===== config.mk =====
export PLATFORM = ihp-sg13g2
export DESIGN_NAME = control_sequencer_flat
export DESIGN_NICKNAME = d
export VERILOG_FILES = /design/src/rtl/control_sequencer_if.sv /design/src/rtl/control_sequencer.sv /design/src/flat_wrapper.sv
export SDC_FILE = /design/constraint.sdc
export NUM_CORES = 1
export LEC_CHECK = 0
export ABC_AREA = 1
export BUFFER_PORTS_ARGS = -buffer_cell sg13g2_buf_2
export CORE_MARGIN = 20
export CORE_UTILIZATION = 25
export DETAILED_ROUTE_END_ITERATION = 8
export GPL_TIMING_DRIVEN = 0
export SYNTH_ARGS = -nofsm -noshare
export SYNTH_HDL_FRONTEND = slang
export SYNTH_SLANG_ARGS = --single-unit
export TNS_END_PERCENT = 50

===== constraint.sdc =====
create_clock -name clk -period 0.8 [get_ports clk]
set_input_delay 0.12 -clock clk [delete_from_list [all_inputs] [get_ports clk]]
set_output_delay 0.12 -clock clk [all_outputs]
set_load 0.05 [all_outputs]

===== src/rtl/control_sequencer_if.sv =====
// Bus bundle between control_sequencer (master) and the datapath side (slave).
interface control_sequencer_if;
  logic        start;
  logic        mem_rdy;
  logic [31:0] ir;
  logic [31:0] enable;
  logic [31:0] busSelect;
  logic [4:0]  Control_Signals;
  logic        MD_Read;
  logic        ReadRAM;
  logic        WriteRAM;
  logic        Gra;
  logic        Grb;
  logic        Grc;
  logic        Rin;
  logic        Rout;
  logic        BAout;
  logic        run;
  logic        illegal;
  logic [3:0]  step;

  modport master (
    input  start, mem_rdy, ir,
    output enable, busSelect, Control_Signals,
    output MD_Read, ReadRAM, WriteRAM,
    output Gra, Grb, Grc, Rin, Rout, BAout,
    output run, illegal, step
  );

  modport slave (
    output start, mem_rdy, ir,
    input  enable, busSelect, Control_Signals,
    input  MD_Read, ReadRAM, WriteRAM,
    input  Gra, Grb, Grc, Rin, Rout, BAout,
    input  run, illegal, step
  );
endinterface


===== src/rtl/control_sequencer.sv =====
// Hardwired T-state control unit for the single-bus datapath.
// Optional macro CU_MEM_WAIT_EN: stretch memory T-states until mem_rdy.
module control_sequencer (
  input  logic                 clk,
  input  logic                 clr,
  control_sequencer_if.master  bus
);

  localparam logic [4:0] INC_PC_OP = 5'd14;
  localparam logic [4:0] ADD_OP    = 5'd1;
  localparam logic [4:0] SUB_OP    = 5'd2;

  localparam logic [4:0] OP_LD   = 5'b00000;
  localparam logic [4:0] OP_LDI  = 5'b00001;
  localparam logic [4:0] OP_ST   = 5'b00010;
  localparam logic [4:0] OP_ADD  = 5'b00011;
  localparam logic [4:0] OP_SUB  = 5'b00100;
  localparam logic [4:0] OP_NOP  = 5'b11010;
  localparam logic [4:0] OP_HALT = 5'b11011;

  typedef enum logic [3:0] {
    S_IDLE, S_T0, S_T1, S_T2, S_T3,
    S_T4, S_T5, S_T6, S_T7, S_HALT
  } state_t;

  state_t     r_state;
  state_t     w_next;
  logic       r_illegal;
  logic [4:0] w_op;
  logic       w_undef;
  logic       w_mem_ok;

  assign w_op = bus.ir[31:27];

`ifdef CU_MEM_WAIT_EN
  logic w_unused;
  assign w_mem_ok = bus.mem_rdy;
  assign w_unused = ^bus.ir[26:0];
`else
  logic w_unused;
  assign w_mem_ok = 1'b1;
  assign w_unused = ^{bus.ir[26:0], bus.mem_rdy};
`endif

  always_comb begin
    w_undef = 1'b1;
    case (w_op)
      OP_LD, OP_LDI, OP_ST, OP_ADD,
      OP_SUB, OP_NOP, OP_HALT: w_undef = 1'b0;
      default:                 w_undef = 1'b1;
    endcase
  end

  always_ff @(posedge clk or posedge clr) begin
    if (clr) begin
      r_state   <= S_IDLE;
      r_illegal <= 1'b0;
    end else begin
      r_state <= w_next;
      if (r_state == S_T3 && w_undef)
        r_illegal <= 1'b1;
    end
  end

  // illegal shows in T3 itself, then the sticky flag carries it
  assign bus.illegal = r_illegal | ((r_state == S_T3) & w_undef);

  always_comb begin
    w_next              = r_state;
    bus.enable          = '0;
    bus.busSelect       = '0;
    bus.Control_Signals = '0;
    bus.MD_Read         = 1'b0;
    bus.ReadRAM         = 1'b0;
    bus.WriteRAM        = 1'b0;
    bus.Gra             = 1'b0;
    bus.Grb             = 1'b0;
    bus.Grc             = 1'b0;
    bus.Rin             = 1'b0;
    bus.Rout            = 1'b0;
    bus.BAout           = 1'b0;
    bus.run             = 1'b0;
    bus.step            = 4'hF;
    unique case (r_state)
      S_IDLE: begin
        if (bus.start)
          w_next = S_T0;
      end
      S_T0: begin
        bus.run             = 1'b1;
        bus.step            = 4'd0;
        bus.busSelect[20]   = 1'b1;
        bus.enable[25]      = 1'b1;
        bus.enable[18]      = 1'b1;
        bus.Control_Signals = INC_PC_OP;
        w_next              = S_T1;
      end
      S_T1: begin
        bus.run           = 1'b1;
        bus.step          = 4'd1;
        bus.busSelect[19] = 1'b1;
        bus.enable[20]    = 1'b1;
        bus.enable[21]    = 1'b1;
        bus.MD_Read       = 1'b1;
        bus.ReadRAM       = 1'b1;
        w_next            = w_mem_ok ? S_T2 : S_T1;
      end
      S_T2: begin
        bus.run           = 1'b1;
        bus.step          = 4'd2;
        bus.busSelect[21] = 1'b1;
        bus.enable[24]    = 1'b1;
        w_next            = S_T3;
      end
      S_T3: begin
        bus.run  = 1'b1;
        bus.step = 4'd3;
        w_next   = S_T0;
        case (w_op)
          OP_LD, OP_LDI, OP_ST: begin
            bus.Grb        = 1'b1;
            bus.BAout      = 1'b1;
            bus.enable[19] = 1'b1;
            w_next         = S_T4;
          end
          OP_ADD, OP_SUB: begin
            bus.Grb        = 1'b1;
            bus.Rout       = 1'b1;
            bus.enable[19] = 1'b1;
            w_next         = S_T4;
          end
          OP_HALT: w_next = S_HALT;
          default: w_next = S_T0;
        endcase
      end
      S_T4: begin
        bus.run        = 1'b1;
        bus.step       = 4'd4;
        bus.enable[18] = 1'b1;
        w_next         = S_T5;
        if (w_op == OP_ADD || w_op == OP_SUB) begin
          bus.Grc             = 1'b1;
          bus.Rout            = 1'b1;
          bus.Control_Signals =
            (w_op == OP_SUB) ? SUB_OP : ADD_OP;
        end else begin
          bus.busSelect[23]   = 1'b1;
          bus.Control_Signals = ADD_OP;
        end
      end
      S_T5: begin
        bus.run           = 1'b1;
        bus.step          = 4'd5;
        bus.busSelect[19] = 1'b1;
        if (w_op == OP_LD || w_op == OP_ST) begin
          bus.enable[25] = 1'b1;
          w_next         = S_T6;
        end else begin
          bus.Gra = 1'b1;
          bus.Rin = 1'b1;
          w_next  = S_T0;
        end
      end
      S_T6: begin
        bus.run        = 1'b1;
        bus.step       = 4'd6;
        bus.enable[21] = 1'b1;
        if (w_op == OP_ST) begin
          bus.Gra  = 1'b1;
          bus.Rout = 1'b1;
          w_next   = S_T7;
        end else begin
          bus.MD_Read = 1'b1;
          bus.ReadRAM = 1'b1;
          w_next      = w_mem_ok ? S_T7 : S_T6;
        end
      end
      S_T7: begin
        bus.run  = 1'b1;
        bus.step = 4'd7;
        if (w_op == OP_ST) begin
          bus.WriteRAM = 1'b1;
          w_next       = w_mem_ok ? S_T0 : S_T7;
        end else begin
          bus.busSelect[21] = 1'b1;
          bus.Gra           = 1'b1;
          bus.Rin           = 1'b1;
          w_next            = S_T0;
        end
      end
      S_HALT: w_next = S_HALT;
      default: w_next = S_IDLE;
    endcase
  end

endmodule


===== src/flat_wrapper.sv =====
// flat-port wrapper written by rule: the top's interface ports become plain ports
module control_sequencer_flat 
  (clk, clr, bus_start, bus_mem_rdy, bus_ir, bus_enable, bus_busSelect, bus_Control_Signals, bus_MD_Read, bus_ReadRAM, bus_WriteRAM, bus_Gra, bus_Grb, bus_Grc, bus_Rin, bus_Rout, bus_BAout, bus_run, bus_illegal, bus_step);
  control_sequencer_if bus_i ();
  input  logic clk;
  input  logic clr;
  input wire logic [$bits(bus_i.start)-1:0] bus_start;
  input wire logic [$bits(bus_i.mem_rdy)-1:0] bus_mem_rdy;
  input wire logic [$bits(bus_i.ir)-1:0] bus_ir;
  output wire logic [$bits(bus_i.enable)-1:0] bus_enable;
  output wire logic [$bits(bus_i.busSelect)-1:0] bus_busSelect;
  output wire logic [$bits(bus_i.Control_Signals)-1:0] bus_Control_Signals;
  output wire logic [$bits(bus_i.MD_Read)-1:0] bus_MD_Read;
  output wire logic [$bits(bus_i.ReadRAM)-1:0] bus_ReadRAM;
  output wire logic [$bits(bus_i.WriteRAM)-1:0] bus_WriteRAM;
  output wire logic [$bits(bus_i.Gra)-1:0] bus_Gra;
  output wire logic [$bits(bus_i.Grb)-1:0] bus_Grb;
  output wire logic [$bits(bus_i.Grc)-1:0] bus_Grc;
  output wire logic [$bits(bus_i.Rin)-1:0] bus_Rin;
  output wire logic [$bits(bus_i.Rout)-1:0] bus_Rout;
  output wire logic [$bits(bus_i.BAout)-1:0] bus_BAout;
  output wire logic [$bits(bus_i.run)-1:0] bus_run;
  output wire logic [$bits(bus_i.illegal)-1:0] bus_illegal;
  output wire logic [$bits(bus_i.step)-1:0] bus_step;
  assign bus_i.start = bus_start;
  assign bus_i.mem_rdy = bus_mem_rdy;
  assign bus_i.ir = bus_ir;
  assign bus_enable = bus_i.enable;
  assign bus_busSelect = bus_i.busSelect;
  assign bus_Control_Signals = bus_i.Control_Signals;
  assign bus_MD_Read = bus_i.MD_Read;
  assign bus_ReadRAM = bus_i.ReadRAM;
  assign bus_WriteRAM = bus_i.WriteRAM;
  assign bus_Gra = bus_i.Gra;
  assign bus_Grb = bus_i.Grb;
  assign bus_Grc = bus_i.Grc;
  assign bus_Rin = bus_i.Rin;
  assign bus_Rout = bus_i.Rout;
  assign bus_BAout = bus_i.BAout;
  assign bus_run = bus_i.run;
  assign bus_illegal = bus_i.illegal;
  assign bus_step = bus_i.step;
  control_sequencer u_core (.clk(clk), .clr(clr), .bus(bus_i));
endmodule

## After elaboration in Yosys (flattened, before gate mapping)

Cells that the tools add are included.

| word-level totals | value |
|---|---|
| register bits after elaboration | 5 |
| input port bits | 36 |
| output and inout bits | 84 |
| word-level logic and storage cells | 69 |

| operators by class | value |
|---|---|
| equality and inequality tests | 16 |
| multiplexer cells | 36 |
| bitwise logic cells | 2 |
| reduce and logical (&&, ||, !) cells | 13 |

Operators by type and width:

| cell | number |
|---|---|
| $pmux 4 s10 | 1 |
| $pmux 4 s8 | 1 |
| $mux 1 | 22 |
| $eq 4x3->1 const B | 4 |
| $eq 5x2->1 const B | 2 |
| $eq 5x5->1 const B | 2 |
| $pmux 5 s2 | 1 |
| $eq 4x2->1 const B | 2 |
| $eq 4x4->1 const B | 2 |
| $pmux 1 s2 | 4 |
| $pmux 4 s2 | 1 |
| $reduce_or 2->1 | 4 |
| $reduce_or 8->1 | 1 |
| $reduce_or 7->1 | 1 |
| $pmux 1 s3 | 2 |
| $eq 5x1->1 const B | 1 |
| $eq 5x3->1 const B | 1 |
| $logic_not 5->1 | 1 |
| $mux 5 | 1 |
| $reduce_or 5->1 | 1 |
| $eq 4x1->1 const B | 1 |
| $logic_not 4->1 | 1 |
| $mux 4 | 1 |
| $mux 3 | 1 |
| other kinds (7) | 8 |

## Depth between registers and ports, before layout

| logic depth | value |
|---|---|
| depth after elaboration | 5 |
| mapped depth | 7 |
| mapped depth without buffers | 7 |

## Worst setup path before layout

OpenSTA, ideal clock, no wires.

| timing | value |
|---|---|
| path kind | register to output |
| from | register u_core.r_state[0] |
| to | output port bus_ReadRAM |
| arrival time | 1.256 ns |
| data required time | 0.680 ns |
| slack | -0.576 ns |
| stages on the path, launching flop included | 6 |
| path buffers | 1 |
| cell sequence | dfrbpq_1 -> nand2_1 -> nor2_1 -> inv_1 -> o21ai_1 -> buf_1 |

| on the way | value |
|---|---|
| word-level cells in the longest chain between the ends | 2 |
| elaborated cells between the ends (all ways) | 3 |
| those cells by class | eq/ne (2); mux (1) |

Ends and longest elaborated chain:

| element | line | text |
|---|---|---|
| start: declaration | control_sequencer.sv:26 | `state_t r_state;` |
| start signal: assignment | control_sequencer.sv:59 | `r_state <= w_next;` |
| $eq 4x3->1 / $eq 4x2->1 (equally long branches) | -- |  |
| $pmux 1 s2 * | -- |  |
| end: declaration | flat_wrapper.sv:14 | `output wire logic [$bits(bus_i.ReadRAM)-1:0] bus_ReadRAM;` |

Every way passes the cells marked *; elsewhere a longest branch is shown, timed or not.

## Worst setup path in the final report

| timing | value |
|---|---|
| from | register u_core.r_state[3] |
| to | output port bus_ReadRAM |

| on the way | value |
|---|---|
| word-level cells in the longest chain between the ends | 2 |
| elaborated cells between the ends (all ways) | 3 |
| those cells by class | eq/ne (2); mux (1) |

Ends and longest elaborated chain:

| element | line | text |
|---|---|---|
| $eq 4x3->1 / $eq 4x2->1 (equally long branches) | control_sequencer.sv:84 | `unique case (r_state)` |
| $pmux 1 s2 * | control_sequencer.sv:84 |  |

Marked as above.

==> results.sh <==
export IMPL_status="finished with violations"
export IMPL_violations="setup timing"
export IMPL_crit_arrival_ps=1010
export IMPL_crit_path_start="u_core.r_state[3]$_DFFE_PP0P_"
export IMPL_cp_required_ps=680
export IMPL_place_area_um2=2259
export IMPL_timing_rr_end="u_core.r_illegal$_DFFE_PP0P_"
export IMPL_yosys_warnings=1
export IMPL_vdd_drop_max_mv=10.76
export IMPL_avgSynthCellArea_um2=9.437
export IMPL_die_h_um=116.2
export IMPL_vias_per_cell=3.618
export IMPL_wirelength_um=5229
export IMPL_multiInputGateArea_um2=696.7
export IMPL_max_slew_margin_pct=90.81
export IMPL_final_util_pct=56.50
export IMPL_cts_tree="built"
export IMPL_htree_levels=1
export IMPL_num_rows=19
export IMPL_die_w_um=116.2
export IMPL_nets=317
export IMPL_timing_clock_skew_ps=0.9079
export IMPL_slew_violations=0
export IMPL_reg2reg_setup_slack_ps=-260
export IMPL_period_minus_slack_ps=1127
export IMPL_fin_area_um2=3077
export IMPL_cts_buffers=3
export IMPL_hp_start="bus_start"
export IMPL_hold_end="u_core.r_state[0]$_DFFE_PP0P_"
export IMPL_critPathCaptureType="primary output"
export IMPL_tightest_slew_ps=230.4
export IMPL_core_area_um2=5447
export IMPL_worstSkewPairLatency_ps=160
export IMPL_dieArea_um2=13510
export IMPL_reg2reg_depth=11
export IMPL_root_buffer="buf_4"
export IMPL_rsz0062_at_grt="yes"
export IMPL_fill_cells=341
export IMPL_post_route_period_util_pct=140.9
export IMPL_startpoint_type="flip-flop"
export IMPL_total_power_uw=4734
export IMPL_cp_max_fo=4
export IMPL_portBuffers=36
export IMPL_grt_overflow=0
export IMPL_fin_setup_tns_ps=-7328
export IMPL_setup_ws_ps=-326.9
export IMPL_synth_seq_cells=5
export IMPL_clockBufferDepth=2
export IMPL_synth_cell_types=22
export IMPL_antenna_found_initial=0
export IMPL_routedWlPerCell_um=18.68
export IMPL_worstSetupPathType="reg2out"
export IMPL_regArea_um2=252.2
export IMPL_ys_flop_type="dfrbpq_1"
export IMPL_max_freq_mhz=887.4
export IMPL_drt_iter0_markers=39
export IMPL_drtAntennaViolNets=0
export IMPL_drc=0
export IMPL_syn_inst=154
export IMPL_cap_violations=0
export IMPL_hpwlAfterDp_um=4181
export IMPL_drive_above_1_share_pct=34.64
export IMPL_mappedNetlistArea_um2=1453
export IMPL_clkSinkCount=5
export IMPL_drtPass1Iterations=4
export IMPL_grt_usage_pct=5.475
export IMPL_drv_fanout=0
export IMPL_grt_max_degree=7
export IMPL_hp_class="in2reg"
export IMPL_grt_pass1_wl_um=7963
export IMPL_synth_seq_area_share_pct=16.85
export IMPL_routabilityCongestion=0.5928
export IMPL_num_vias=1013
export IMPL_n_antenna_cell=0
export IMPL_powerDensity_nw_per_um2=1538
export IMPL_syn2layout_area_growth_pct=111.7
export IMPL_finalSetupViolCount=33
export IMPL_grt_pass1_vias=1104
export IMPL_p_leak_uw=0.1740
export IMPL_initial_utilization_pct=26.68
export IMPL_r2r_start="u_core.r_state[3]$_DFFE_PP0P_"
export IMPL_hold_viol=0
export IMPL_io_pins=120
export IMPL_hold_path_cell_count=3
export IMPL_taps=0
export IMPL_clk_pin_slew_ps=30
cells in the final DEF, fill, tap and decap left out, types with 6 or more instances in the layout:
| cell | count |
|---|---|
| buf_2 | 13 |
| inv_1 | 12 |
| nand3_1 | 7 |
| inv_2 | 6 |
| tielo | 55 |
| buf_4 | 8 |
| nor2_2 | 16 |
| buf_8 | 24 |
| nand2_2 | 10 |
| nand2_1 | 8 |
| buf_1 | 81 |
worst max-delay path, cell delays in order (launching register included):
cell      delay [ps]
dfrbpq_2         230
inv_8             30
nand2_2          110
nor2_2            90
inv_2             40
o21ai_1          130
buf_4            140
buf_16            80
layer usage:
metal	GRT usage [%]	vias up	wire length [um]
Metal5	0	-	0
Metal4	0	0	0
Metal3	8.516	0	2171
Metal2	14.08	404	3058
Metal1	-	609	-
synthesized netlist by cell type (2+ instances only):
cell type,count,area (um^2)
buf_1,59,428.2
inv_1,16,87.09
nand2_1,14,101.6
nor2_2,11,119.8
nand3_1,7,63.50
nor2_1,7,50.80
nor3_1,6,54.43
dfrbpq_1,5,244.9
a21oi_1,4,36.29
nand2_2,4,43.55
o21ai_1,4,36.29
nand2b_1,3,27.22
inv_2,2,14.52
inv_4,2,21.77
nor2b_1,2,18.14
nor3_2,2,32.66
worst max-delay path by stage:
stage                   to  slack (ps)
6_report       bus_ReadRAM        -330
2_1_floorplan  bus_ReadRAM        -480
3_3_place_gp      bus_Rout        -210
5_1_grt        bus_ReadRAM        -400
4_1_cts        bus_illegal        -300
3_5_place_dp      bus_Rout        -200
state kept, by name, indices dropped and copies added, names as in the netlist:
signal,cells
u_core.r_state,4
u_core.r_illegal,1
timing repair:
| item | 4_1_cts | 5_1_grt |
|---|---|---|
| hold buffers | 0 | 0 |
| setup endpoints to repair | 30 | 34 |
| setup buffers | 31 | 6 |
| pin swaps | 12 | 6 |
| gates resized for setup | 62 | 10 |
report_power, final:
group | internal (uW) | switching [uW]
sequential | 490 | 105
clock | 140 | 65.5
combinational | 1740 | 2190
total | 2370 | 2360
cell type report:
| cell class | instances | area share, % |
|---|---|---|
| clock inverters | 1 | 0.1769 |
| tie cells | 55 | 12.97 |
| repair buffers | 68 | 33.84 |
| multi-input cells | 68 | 22.64 |
| plain buffers | 59 | 15.74 |
| clock buffers | 3 | 1.415 |
| inverters | 21 | 5.012 |
| flip-flops and latches | 5 | 8.196 |
logic make-up after synthesis:
group                  count (synthesis)  synth area share [%]
AO/OA/AOI/OAI                          8                 4.994
XOR/XNOR                               1                0.9988
buffers and inverters                 80                 39.20
flip-flops                             5                 16.85
other                                  1                0.4994
AND/OR/NAND/NOR                       59                 37.45
metrics by stage:
stage	setup slack, ps	hold WS [ps]	std cells
floorplan	-484.3	260.7	208
global placement	-210.0	270.2	244
CTS	-302.6	213.5	279
detailed placement	-199.8	282.7	244
finish	-326.9	220.5	280
global route	-400.0	239.5	280
No activity file was read; power rests on OpenSTA's default activity.
